<file path="src/rtl/alu_arb_pkg.sv">
// Shared types, ALU op codes and the legal-op helper for alu_share_arbiter.
package alu_arb_pkg;

    typedef enum logic [1:0] {
        IDLE  = 2'd0,
        ISSUE = 2'd1,
        RESP  = 2'd2
    } state_e;

    localparam logic [3:0] OP_ADD  = 4'b0010;
    localparam logic [3:0] OP_SUB  = 4'b1010;
    localparam logic [3:0] OP_AND  = 4'b0110;
    localparam logic [3:0] OP_ORR  = 4'b0100;
    localparam logic [3:0] OP_EOR  = 4'b1001;
    localparam logic [3:0] OP_NOR  = 4'b0101;
    localparam logic [3:0] OP_NAND = 4'b1100;
    localparam logic [3:0] OP_MOV  = 4'b1101;
    localparam logic [3:0] OP_CBZ  = 4'b0111;
    localparam logic [3:0] OP_CBNZ = 4'b0001;

    function automatic logic is_legal_op(input logic [3:0] op);
        case (op)
            OP_ADD, OP_SUB, OP_AND, OP_ORR, OP_EOR,
            OP_NOR, OP_NAND, OP_MOV, OP_CBZ, OP_CBNZ: return 1'b1;
            default:                                  return 1'b0;
        endcase
    endfunction

endpackage

</file>
<file path="src/rtl/alu_share_arbiter_rr_grant.sv">
// Combinational round-robin picker: first valid index at or after ptr_i, wrapping.
module rr_grant #(
    parameter int NUM_REQ = 2,
    parameter int IDX_W   = 1
) (
    input  logic [NUM_REQ-1:0] valid_i,
    input  logic [IDX_W-1:0]   ptr_i,
    output logic [NUM_REQ-1:0] grant_o,
    output logic [IDX_W-1:0]   idx_o,
    output logic               any_o
);

    logic [IDX_W-1:0] j;

    // Walk offsets from farthest to nearest so the nearest valid index wins.
    always_comb begin
        grant_o = '0;
        idx_o   = '0;
        any_o   = 1'b0;
        j       = '0;
        for (int k = NUM_REQ - 1; k >= 0; k--) begin
            j = IDX_W'((int'(ptr_i) + k) % NUM_REQ);
            if (valid_i[j]) begin
                grant_o    = '0;
                grant_o[j] = 1'b1;
                idx_o      = j;
                any_o      = 1'b1;
            end
        end
    end

endmodule

</file>
<file path="src/rtl/alu_share_arbiter.sv">
// Round-robin sharing of one combinational ALU between NUM_REQ requesters.
// Optional macro ALU_ARB_ILLEGAL_OP_EN adds resp_err and short-circuits
// illegal op codes straight to the response phase.
module alu_share_arbiter
    import alu_arb_pkg::*;
#(
    parameter int NUM_REQ = 2,
    parameter int DATA_W  = 32,
    parameter int OP_W    = 4
) (
    input  logic                      clk,
    input  logic                      rst_n,
    input  logic [NUM_REQ-1:0]        req_valid,
    output logic [NUM_REQ-1:0]        req_ready,
    input  logic [NUM_REQ*OP_W-1:0]   req_op,
    input  logic [NUM_REQ-1:0]        req_src,
    input  logic [NUM_REQ*DATA_W-1:0] req_rd1,
    input  logic [NUM_REQ*DATA_W-1:0] req_sext,
    output logic [NUM_REQ-1:0]        resp_valid,
    input  logic [NUM_REQ-1:0]        resp_ready,
    output logic [DATA_W-1:0]         resp_result,
    output logic                      resp_zero,
`ifdef ALU_ARB_ILLEGAL_OP_EN
    output logic                      resp_err,
`endif
    output logic [OP_W-1:0]           alu_ctrl,
    output logic                      alu_src,
    output logic [DATA_W-1:0]         alu_rd1,
    output logic [DATA_W-1:0]         alu_sext,
    input  logic [DATA_W-1:0]         alu_result,
    input  logic                      alu_zero
);

    localparam int IDX_W = (NUM_REQ > 1) ? $clog2(NUM_REQ) : 1;

    state_e               state_q, state_d;
    logic [IDX_W-1:0]     gnt_q, gnt_d;
    logic [IDX_W-1:0]     rr_ptr_q, rr_ptr_d;
    logic [OP_W-1:0]      ctrl_q, ctrl_d;
    logic                 src_q, src_d;
    logic [DATA_W-1:0]    rd1_q, rd1_d;
    logic [DATA_W-1:0]    sext_q, sext_d;
    logic [DATA_W-1:0]    res_q, res_d;
    logic                 zero_q, zero_d;
`ifdef ALU_ARB_ILLEGAL_OP_EN
    logic                 err_q, err_d;
`endif

    logic [NUM_REQ-1:0]   pick_oh;
    logic [IDX_W-1:0]     pick_idx;
    logic                 pick_any;
    logic [OP_W-1:0]      sel_op;
    logic                 sel_illegal;

    rr_grant #(
        .NUM_REQ (NUM_REQ),
        .IDX_W   (IDX_W)
    ) u_rr_grant (
        .valid_i (req_valid),
        .ptr_i   (rr_ptr_q),
        .grant_o (pick_oh),
        .idx_o   (pick_idx),
        .any_o   (pick_any)
    );

    assign sel_op = req_op[pick_idx*OP_W +: OP_W];

`ifdef ALU_ARB_ILLEGAL_OP_EN
    assign sel_illegal = !is_legal_op(4'(sel_op));
`else
    assign sel_illegal = 1'b0;
`endif

    // Next-state: IDLE picks a winner, ISSUE samples the ALU, RESP waits for the owner.
    always_comb begin
        state_d  = state_q;
        gnt_d    = gnt_q;
        rr_ptr_d = rr_ptr_q;
        ctrl_d   = ctrl_q;
        src_d    = src_q;
        rd1_d    = rd1_q;
        sext_d   = sext_q;
        res_d    = res_q;
        zero_d   = zero_q;
`ifdef ALU_ARB_ILLEGAL_OP_EN
        err_d    = err_q;
`endif
        case (state_q)
            IDLE: begin
                if (pick_any) begin
                    gnt_d = pick_idx;
                    if (sel_illegal) begin
                        // ALU inputs are left untouched; the response is a fixed error.
                        state_d = RESP;
                        res_d   = '0;
                        zero_d  = 1'b0;
`ifdef ALU_ARB_ILLEGAL_OP_EN
                        err_d   = 1'b1;
`endif
                    end else begin
                        state_d = ISSUE;
                        ctrl_d  = sel_op;
                        src_d   = req_src[pick_idx];
                        rd1_d   = req_rd1[pick_idx*DATA_W +: DATA_W];
                        sext_d  = req_sext[pick_idx*DATA_W +: DATA_W];
                    end
                end
            end
            ISSUE: begin
                state_d = RESP;
                res_d   = alu_result;
                zero_d  = alu_zero;
`ifdef ALU_ARB_ILLEGAL_OP_EN
                err_d   = 1'b0;
`endif
            end
            RESP: begin
                if (resp_ready[gnt_q]) begin
                    state_d  = IDLE;
                    rr_ptr_d = (gnt_q == IDX_W'(NUM_REQ - 1)) ? '0 : gnt_q + 1'b1;
                end
            end
            default: state_d = IDLE;
        endcase
    end

    // State and datapath registers; reset abandons any in-flight op.
    always_ff @(posedge clk or negedge rst_n) begin
        if (!rst_n) begin
            state_q  <= IDLE;
            gnt_q    <= '0;
            rr_ptr_q <= '0;
            ctrl_q   <= '0;
            src_q    <= 1'b0;
            rd1_q    <= '0;
            sext_q   <= '0;
            res_q    <= '0;
            zero_q   <= 1'b0;
`ifdef ALU_ARB_ILLEGAL_OP_EN
            err_q    <= 1'b0;
`endif
        end else begin
            state_q  <= state_d;
            gnt_q    <= gnt_d;
            rr_ptr_q <= rr_ptr_d;
            ctrl_q   <= ctrl_d;
            src_q    <= src_d;
            rd1_q    <= rd1_d;
            sext_q   <= sext_d;
            res_q    <= res_d;
            zero_q   <= zero_d;
`ifdef ALU_ARB_ILLEGAL_OP_EN
            err_q    <= err_d;
`endif
        end
    end

    // Ready is gated by reset so every output reads 0 while reset is held.
    assign req_ready   = (state_q == IDLE && rst_n) ? pick_oh : '0;
    assign resp_valid  = (state_q == RESP) ? (NUM_REQ'(1) << gnt_q) : '0;
    assign resp_result = res_q;
    assign resp_zero   = zero_q;
`ifdef ALU_ARB_ILLEGAL_OP_EN
    assign resp_err    = err_q;
`endif
    assign alu_ctrl    = ctrl_q;
    assign alu_src     = src_q;
    assign alu_rd1     = rd1_q;
    assign alu_sext    = sext_q;

endmodule

</file>
<file path="config.mk">
export PLATFORM = ihp-sg13g2
export DESIGN_NAME = alu_share_arbiter
export DESIGN_NICKNAME = d
export VERILOG_FILES = /design/src/rtl/alu_arb_pkg.sv /design/src/rtl/alu_share_arbiter_rr_grant.sv /design/src/rtl/alu_share_arbiter.sv
export SDC_FILE = /design/constraint.sdc
export NUM_CORES = 1
export LEC_CHECK = 0
export BUFFER_PORTS_ARGS = -buffer_cell sg13g2_buf_4
export CAP_MARGIN = 20
export CORE_ASPECT_RATIO = 1.25
export CORE_MARGIN = 30
export CORE_UTILIZATION = 23
export DETAILED_ROUTE_END_ITERATION = 6
export PLACE_DENSITY_LB_ADDON = 0.2
export SYNTH_ARGS = -nofsm -noshare
export SYNTH_HDL_FRONTEND = slang
export SYNTH_SLANG_ARGS = --single-unit
</file>
<file path="constraint.sdc">
create_clock -name clk -period 2.31 [get_ports clk]
set_clock_uncertainty 0.05 [all_clocks]
set_input_delay 0.1155 -clock clk [delete_from_list [all_inputs] [get_ports clk]]
set_output_delay 0.1155 -clock clk [all_outputs]
set_load 0.02 [all_outputs]
</file>
==> flow_summary.ini, run 1 <==
[finish]
fillCellCount = 2877
final_cell_mix = buf_4 (282), buf_1 (116), dfrbpq_1 (106)
finish.net_count = 1209
layout.cells.non_filler = 1036
final_layout_size_suffix_gt1_share_pct = 29.44
final_common_cell = buf_4
n_antenna_cell = 0
utilization_pct = 36.75
multi_input_area_um2 = 3821
areaGrowthSynthToFinish_pct = 57.23
ff_latch_area_um2 = 5193

[clock_network]
cts_buffers = 17
cts_setup_buffers = 0
cts_resized = 0
htree_levels = 4
cts_sinks = 106
cts_tree = done
hold_buffers = 103
clk_latency_ps = 300
clk_path_buf_depth = 2
clk_pin_slew_ps = 30
clock-root-buffer = buf_8

[run]
maxCapViolCount = 0

[drt]
antenna_left = 0
via_per_inst = 5.731
drtPass1Iterations = 4
post_drt_wl_per_cell_um = 37.11
wl_um = 38450
first_iter_violations = 250
vias = 5937
drcViolationCount = 0

[worst_setup_path]
path_common_cell = buf_1
cpPeakStageDelay_ps = 310
required_ps = 2420
startpoint_type = flip-flop
crit_arrival_ps = 1570
cp_cell_sequence = nand2b_1 -> buf_1 -> buf_1 -> a221oi_1 -> a22oi_1
cp_max_fo = 8
critPathCaptureType = flip-flop
cp_slowest_cell = nand2b_1
crit_family = buffers and inverters
crit_buf_inv = 2
crit_type = reg -> reg

[global_routing]
grt-ovfl-total = 0
grt_pass1_vias = 6521
track_usage_pct = 6.610
grt_max_degree = 17
grt_pass1_wl_um = 54710
antenna_found_initial = 0

[yosys]
yosys_warnings = 1
synthMuxAreaShare_pct = 5.591
synth_compound_gate_area_share_pct = 22.85
syn_area_per_cell_um2 = 18.60
yosysUniqueCellTypes = 24
synthSimpleGateAreaFrac_pct = 7.217
seq_area_frac_synth_pct = 48.49
syn_inst = 576
synth_comb_area_leader = compound AO/OA/AOI/OAI gates
ys_seq_elements = 106
synth-xor-area-share_pct = 0
syn_area_um2 = 10710
synth_fp_nets = 753

[pwr]
p_leak_nw = 1970
peakVddDrop_uv = 9667
fin_total_pwr_mw = 9.295
p_per_area_nw_per_um2 = 551.9

[placed_design]
place.gp.congestion = 0.6099
port_buffers = 282
dp.cells = 910
hpwl_um = 32070

[outcome]
status = finished with violations
violations = fanout limit

[sta]
post-route-period-util_pct = 63.08
max_slew_margin_pct = 80.13
min_period_ps = 1457
drv_fanout = 1
hold_viol = 0
worst_pin_slew_ps = 498.2
fin_tns_setup_ps = 0
slew_violations = 0
setup-violations-final = 0
rsz0062_at_grt = no
fmax_mhz = 686.3

[floorplanning]
die_area_um2 = 76230
io_pins = 283
start_util_pct = 23.37
die_x_um = 253.0
nWellTaps = 0
coreArea_um2 = 45840
fp.dieH_um = 301.3
rows = 63

[min_path]
min_path_type = in -> reg
[logic make-up after synthesis]
| kind of cell | count (synthesis) |
|---|---|
| AOI/OAI and AO/OA | 214 |
| buffers and inverters | 139 |
| DFF | 106 |
| muxes | 33 |
| and+or+nand+nor | 84 |
[Yosys cell counts, drive strengths merged]
master,number,share of area (%)
a22oi,69,7.0
or2,2,0.17
nand2,1,0.10
buf,66,12
nand2b,3,0.25
nor2b,3,0.25
nor3,1,0.085
dfrbpq,106,48
nor2,2,0.17
a21o,2,0.24
a21oi,2,0.17
mux2,33,5.6
inv,73,3.8
and4,1,0.14
and3,1,0.12
and2,70,5.9
a221oi,69,9.4
o21ai,72,6.1
[per-layer routing]
metal   GRT usage (%)  routed length, um  up-vias  part of all wire (%)
Metal4              0                408        0                   1.1
Metal2          15.08              18610     2768                    48
Metal1              -                  -     3091                     -
Metal3          11.69              19430       78                    51
Metal5              0                  0        -                     0
[report_power, final]
| part | switching (mW) | internal, mW |
|---|---|---|
| clock network | 0.570 | 1.05 |
| registers | 0.335 | 3.73 |
| logic | 1.85 | 1.76 |
| total | 2.76 | 6.54 |
[final timing paths]
check / from / to / slack, ps / cells after the start
setup / recovery: rr_ptr_q / alu_rd1[25] / 850 / 5
hold / removal: resp_ready[1] / rr_ptr_q / 40 / 4
setup reg to reg: rr_ptr_q / alu_rd1[25] / 850 / 5
hold reg to reg: alu_rd1[18] / alu_rd1[18] / 250 / 2
max in group asynchronous: rst_n / alu_rd1[24] / 1570 / 4
min in group asynchronous: rst_n / alu_sext[17] / 120 / 2
[worst min-delay path: cells and delay by family]
family,cells,cell delay (ps)
buffers and inverters,2,90
AO/OA/AOI/OAI,2,110
[state kept, by name, indices dropped and copies added, names as in the netlist]
| name | cells |
|---|---|
| rr_ptr_q | 1 |
| alu_ctrl | 4 |
| alu_rd1 | 32 |
| alu_src | 1 |
| alu_sext | 32 |
| gnt_q | 1 |
| state_q | 2 |
| resp_zero | 1 |
| resp_result | 32 |
[per-stage QoR]
| stage | setup WS, ps | area (um2) | hold slack [ps] |
|---|---|---|---|
| floorplan | 1459 | 10710 | 162.5 |
| global placement | 789.4 | 14380 | 237.4 |
| detailed placement | 799.0 | 14380 | 240.6 |
| CTS | 783.9 | 16840 | 10.27 |
| global route | 694.2 | 16840 | 25.99 |
| finish | 852.8 | 16840 | 37.98 |
[area by class of cell]
class | count | area share (%)
clock buffers | 17 | 4.449
clock inverters | 6 | 0.1939
inverters | 73 | 2.445
multi-input cells | 331 | 22.69
flip-flops and latches | 106 | 30.83
repair buffers | 503 | 39.39
No activity file was read; power rests on OpenSTA's default activity.
==> run 2: changes to the inputs <==
Settings changed: ABC_AREA set to 1.
Clock period 2.31 ns to 1.4 ns, I/O delays scaled along.
==> run 2 against run 1 <==
Effect of this change: the run still ends with fanout limit unresolved; die area decreased by 2.4%; synthesized cell count up 20%; worst hold slack worse by 25 ps; routed wire length down 6.5%; flip-flop and latch count stayed put; worst setup slack lost 680 ps; cell count up 16%; synthesized area down 3.0%; utilization is 3.4 points higher; cell area up 5.9%; critical path type is now reg -> out; largest cell class unchanged; largest power group unchanged.
==> flow_summary.ini, run 2 <==
[drt]
vias = 5934
drcViolationCount = 0
first_iter_violations = 248
wl_um = 35950
antenna_left = 0
drtPass1Iterations = 4
via_per_inst = 4.920
post_drt_wl_per_cell_um = 29.81

[worst_setup_path]
crit_family = buffers and inverters
critPathCaptureType = output pin
path_common_cell = nand2_2
crit_arrival_ps = 1100
cp_slowest_cell = dfrbpq_1
crit_type = reg -> out
cp_max_fo = 8
cpPeakStageDelay_ps = 200
startpoint_type = flip-flop
cp_cell_sequence = inv_2 -> nand2_2 -> nand2_2 -> buf_2 -> nor3_1 -> buf_4
required_ps = 1280
crit_buf_inv = 3

[sta]
setup-violations-final = 0
rsz0062_at_grt = no
max_slew_margin_pct = 88.79
worst_pin_slew_ps = 281.2
slew_violations = 0
setup_ws_ps = 177.4
whs_ps = 12.73
post-route-period-util_pct = 87.33
hold_viol = 0
drv_fanout = 1
fin_tns_setup_ps = 0
min_period_ps = 1223
fmax_mhz = 818.0

[clock_network]
clk_path_buf_depth = 2
clk_latency_ps = 300
cts_buffers = 17
clock-root-buffer = buf_8
clk_pin_slew_ps = 30
htree_levels = 4
cts_sinks = 106
cts_tree = done
cts_resized = 0

[yosys]
syn_inst = 694
syn_area_per_cell_um2 = 14.97
synthTopCellsByCount = nand2_1 (193), inv_1 (143), nand3_1 (138), dfrbpq_1 (106), mux2_1 (33)
yosysUniqueCellTypes = 19
ys.flop_type = dfrbpq_1
synth_fp_nets = 871
seq_area_frac_synth_pct = 49.99
yosysTopAreaCell = dfrbpq_1
syn_area_um2 = 10390
ys_seq_elements = 106
synth_most_common_cell = nand2_1
yosys_warnings = 1
synthTopCellsByArea = dfrbpq_1 (50%), nand2_1 (13%), nand3_1 (12%), inv_1 (7.5%), mux2_1 (5.8%)
synth_top_area_share_pct = 49.99

[pwr]
p_per_area_nw_per_um2 = 865.4
p_leak_nw = 1842
peakVddDrop_uv = 11670

[floorplanning]
nWellTaps = 0
die_x_um = 250.1
rows = 62
start_util_pct = 23.38
coreArea_um2 = 44430
fp.dieH_um = 297.6
io_pins = 283
die_area_um2 = 74420

[placed_design]
pre_cts_ws_ps = 220.4
port_buffers = 282
hpwl_um = 28880
place.gp.congestion = 0.5677

[global_routing]
grt-ovfl-total = 0
antenna_found_initial = 0
track_usage_pct = 6.377
grt_max_degree = 17
grt_pass1_wl_um = 51290
grt_pass1_vias = 6472

[outcome]
status = finished with violations
violations = fanout limit

[finish]
areaGrowthSynthToFinish_pct = 71.69
final_cell_mix = buf_4 (284), nand2_1 (193), dlygate4sd3_1 (162)
finish.net_count = 1379
n_antenna_cell = 0
final_layout_size_suffix_gt1_share_pct = 28.11
final_common_cell = buf_4

[min_path]
min_path_type = in -> reg

[run]
maxCapViolCount = 0
[run 2: cell count changes in the layout (fill, tap and decap cells not counted), sizes merged, moves of 3 or more]
cell,change
and2,-70
o21ai,-69
a22oi,-69
inv,+73
nand2,+215
nor2,+3
dlygate4sd3,+59
nand2b,-3
a221oi,-69
nand3,+138
buf,-30
[run 2: power by group]
part | switching [mW] | internal (mW) | total [mW]
Combinational | 2.99 | 3.02 | 6.01
Clock | 0.919 | 1.72 | 2.64
Sequential | 0.563 | 6.21 | 6.78
[run 2: what timing repair did]
item | in CTS | in global routing
hold buffers | 162 | 0
setup buffers | 0 | 0
endpoints found under the hold margin | 105 | 0
[run 2: kinds of logic after synthesis]
group                  after synthesis  synth area share [%]
AND/OR/NAND/NOR                    362                 28.63
buffers and inverters              189                 15.27
flip-flops                         106                 49.99
multiplexers                        33                 5.764
AO/OA/AOI/OAI                        4                0.3493
[run 2: path summary, 6_finish.rpt]
| kind | cells past startpoint | slack, ps | endpoint | startpoint |
|---|---|---|---|---|
| setup / recovery | 6 | 180 | req_ready[1] | rr_ptr_q |
| max in group asynchronous | 4 | 480 | alu_rd1[27] | rst_n |
| setup reg to reg | 7 | 250 | alu_sext[9] | rr_ptr_q |
| hold reg to reg | 2 | 240 | alu_rd1[6] | alu_rd1[6] |
| hold / removal | 5 | 10 | alu_rd1[6] | req_rd1[38] |
| min in group asynchronous | 2 | 340 | alu_rd1[19] | rst_n |
[run 2: worst register-to-register path, delay by kind of cell (launching register included)]
family | cells | stage delay (ps)
buffers and inverters | 3 | 470
and+or+nand+nor | 4 | 320
DFF | 1 | 200
[run 2: layout make-up]
type,count,area [um2]
flip-flops and latches,106,5193
fillers,2701,26600
clock inverters,6,32.66
multi-input cells,399,3609
clock buffers,17,749.3
inverters,146,811.0
repair buffers,532,7439
[run 2: routing by layer]
layer / up-vias / track usage, % / routed length [um]
Metal1: 3212 / - / -
Metal2: 2663 / 16.35 / 19960
Metal3: 59 / 9.692 / 15480
Metal4: 0 / 0.1208 / 517
Metal5: - / 0 / 0
[run 2: stage by stage]
step,power [mW],util [%],std cells,instance area [um2]
2_1_floorplan,9.936,-,694,10390
3_3_place_gp,12.69,32.42,1021,14410
3_5_place_dp,12.67,32.42,1021,14410
4_1_cts,15.68,40.13,1206,17830
5_1_grt,16.32,40.13,1206,17830
6_report,15.43,40.13,1206,17830
==> run 3: changes to the inputs <==
Settings changed: ABC_AREA 1 to not set, CTS_CLUSTER_SIZE set to 5.
==> run 3 against run 2 <==
Effect of this change: the run still ends with fanout limit unresolved; utilization decreased by 2.4 points; combinational power increased by 2%; non-clock buffer count decreased by 1; die area increased by 2.4%; routed wire length increased by 8.4%; worst setup slack got worse by 79 ps; critical path depth decreased by 1; sequential share of layout area increased by 0.93 points; sequential power decreased by 1%; critical endpoint unchanged.
==> flow_summary.ini, run 3 (synthesis results as in run 1) <==
[outcome]
status = finished with violations
violations = fanout limit

[drt]
drtPass1Iterations = 4
wl_metal2_um = 18580
wl_um = 38980
drcViolationCount = 0
antenna_left = 0
first_iter_violations = 237
via_per_inst = 5.647
vias = 6008
route.metal4.wl_um = 369
dr_wl_metal3_um = 20030
post_drt_wl_per_cell_um = 36.64

[floorplanning]
fp.dieH_um = 301.3
die_area_um2 = 76230
coreArea_um2 = 45840
rows = 63
start_util_pct = 23.37
die_x_um = 253.0
io_pins = 283
nWellTaps = 0

[global_routing]
grt-ovfl-total = 0
antenna_found_initial = 0
grt_pass1_vias = 6566
track_usage_pct = 6.603
grt_pass1_wl_um = 54410
grt_max_degree = 17

[clock_network]
clk_latency_ps = 300
cts_buffers = 17
cts_sinks = 106
htree_levels = 4
clk_path_buf_depth = 2
clk_pin_slew_ps = 30
cts_tree = done
clock-root-buffer = buf_8

[sta]
slew_violations = 0
min_period_ps = 1302
setup-violations-final = 0
max_slew_margin_pct = 89.43
fmax_mhz = 768.3
worst_pin_slew_ps = 265.1
rsz0062_at_grt = no
post-route-period-util_pct = 92.98
fin_tns_setup_ps = 0
drv_fanout = 1
hold_viol = 0

[worst_setup_path]
required_ps = 1280
cp_cell_sequence = nand2b_1 -> buf_4 -> buf_2 -> and4_1 -> buf_4
crit_type = reg -> out
critPathCaptureType = output pin
cpPeakStageDelay_ps = 210
crit_family = buffers and inverters
r2r_cells = 4
path_common_cell = buf_4
cp_slowest_cell = dfrbpq_1
crit_cells = 5
startpoint_type = flip-flop
crit_arrival_ps = 1180
crit_buf_inv = 3
cp_max_fo = 8

[min_path]
min_path_type = in -> async

[pwr]
peakVddDrop_uv = 12560
p_per_area_nw_per_um2 = 898.9
p_leak_nw = 1956

[finish]
fillCellCount = 2842
layout.cells.non_filler = 1064
n_antenna_cell = 0
areaGrowthSynthToFinish_pct = 61.33
final_cell_mix = buf_4 (286), dlygate4sd3_1 (111), buf_1 (110)
finish.net_count = 1237
final_layout_size_suffix_gt1_share_pct = 31.11
final_common_cell = buf_4

[placed_design]
port_buffers = 282
dp.cells = 930
hpwl_um = 32330
place.gp.congestion = 0.6066

[run]
maxCapViolCount = 0
-- run 3: routing by layer --
layer,global-route usage [%],up-vias,part of all wire (%)
Metal5,0,-,0
Metal4,0,0,0.95
Metal3,12.08,79,51
Metal2,14.55,2778,48
Metal1,-,3151,-
-- run 3: final timing paths --
| check | endpoint | slack, ps | startpoint |
|---|---|---|---|
| worst max register to register | rr_ptr_q | 270 | state_q[1] |
| worst min-delay path | resp_result[11] | 30 | rst_n |
| worst min register to register | alu_rd1[6] | 250 | alu_rd1[6] |
| min in group clk | alu_rd1[7] | 30 | req_rd1[39] |
| worst max-delay path | req_ready[1] | 100 | rr_ptr_q |
| max in group asynchronous | alu_rd1[13] | 850 | rst_n |
-- run 3: area by class of cell --
type                    count  area [um2]  share of cell area (%)
clock inverters             6       32.66                  0.1890
inverters                  73       411.9                   2.383
repair buffers            531        7074                   40.93
clock buffers              17       749.3                   4.336
flip-flops and latches    106        5193                   30.05
multi-input cells         331        3821                   22.11
-- run 3: what timing repair did --
item,CTS,global route
resized for setup,0,1
hold buffers,104,7
endpoints found under the setup margin,0,1
hold endpoints to repair,104,7
setup buffers,0,0
-- run 3: through the flow --
step	setup WS, ps	utilization [%]	hold slack [ps]	instance area [um2]	total power [mW]
after floorplan	549.5	-	117.0	10710	10.15
after global placement	300.1	32.02	197.9	14680	12.75
after detailed placement	270.9	32.04	199.8	14690	12.75
after CTS	18.81	37.45	4.572	17170	15.72
after global routing	6.354	37.70	1.740	17280	16.35
final	98.34	37.70	26.62	17280	15.53
-- run 3: power by group --
| group | switching [mW] | total [mW] | internal [mW] |
|---|---|---|---|
| Clock | 0.950 | 2.68 | 1.72 |
| Combinational | 3.08 | 6.14 | 3.06 |
| Sequential | 0.559 | 6.71 | 6.16 |
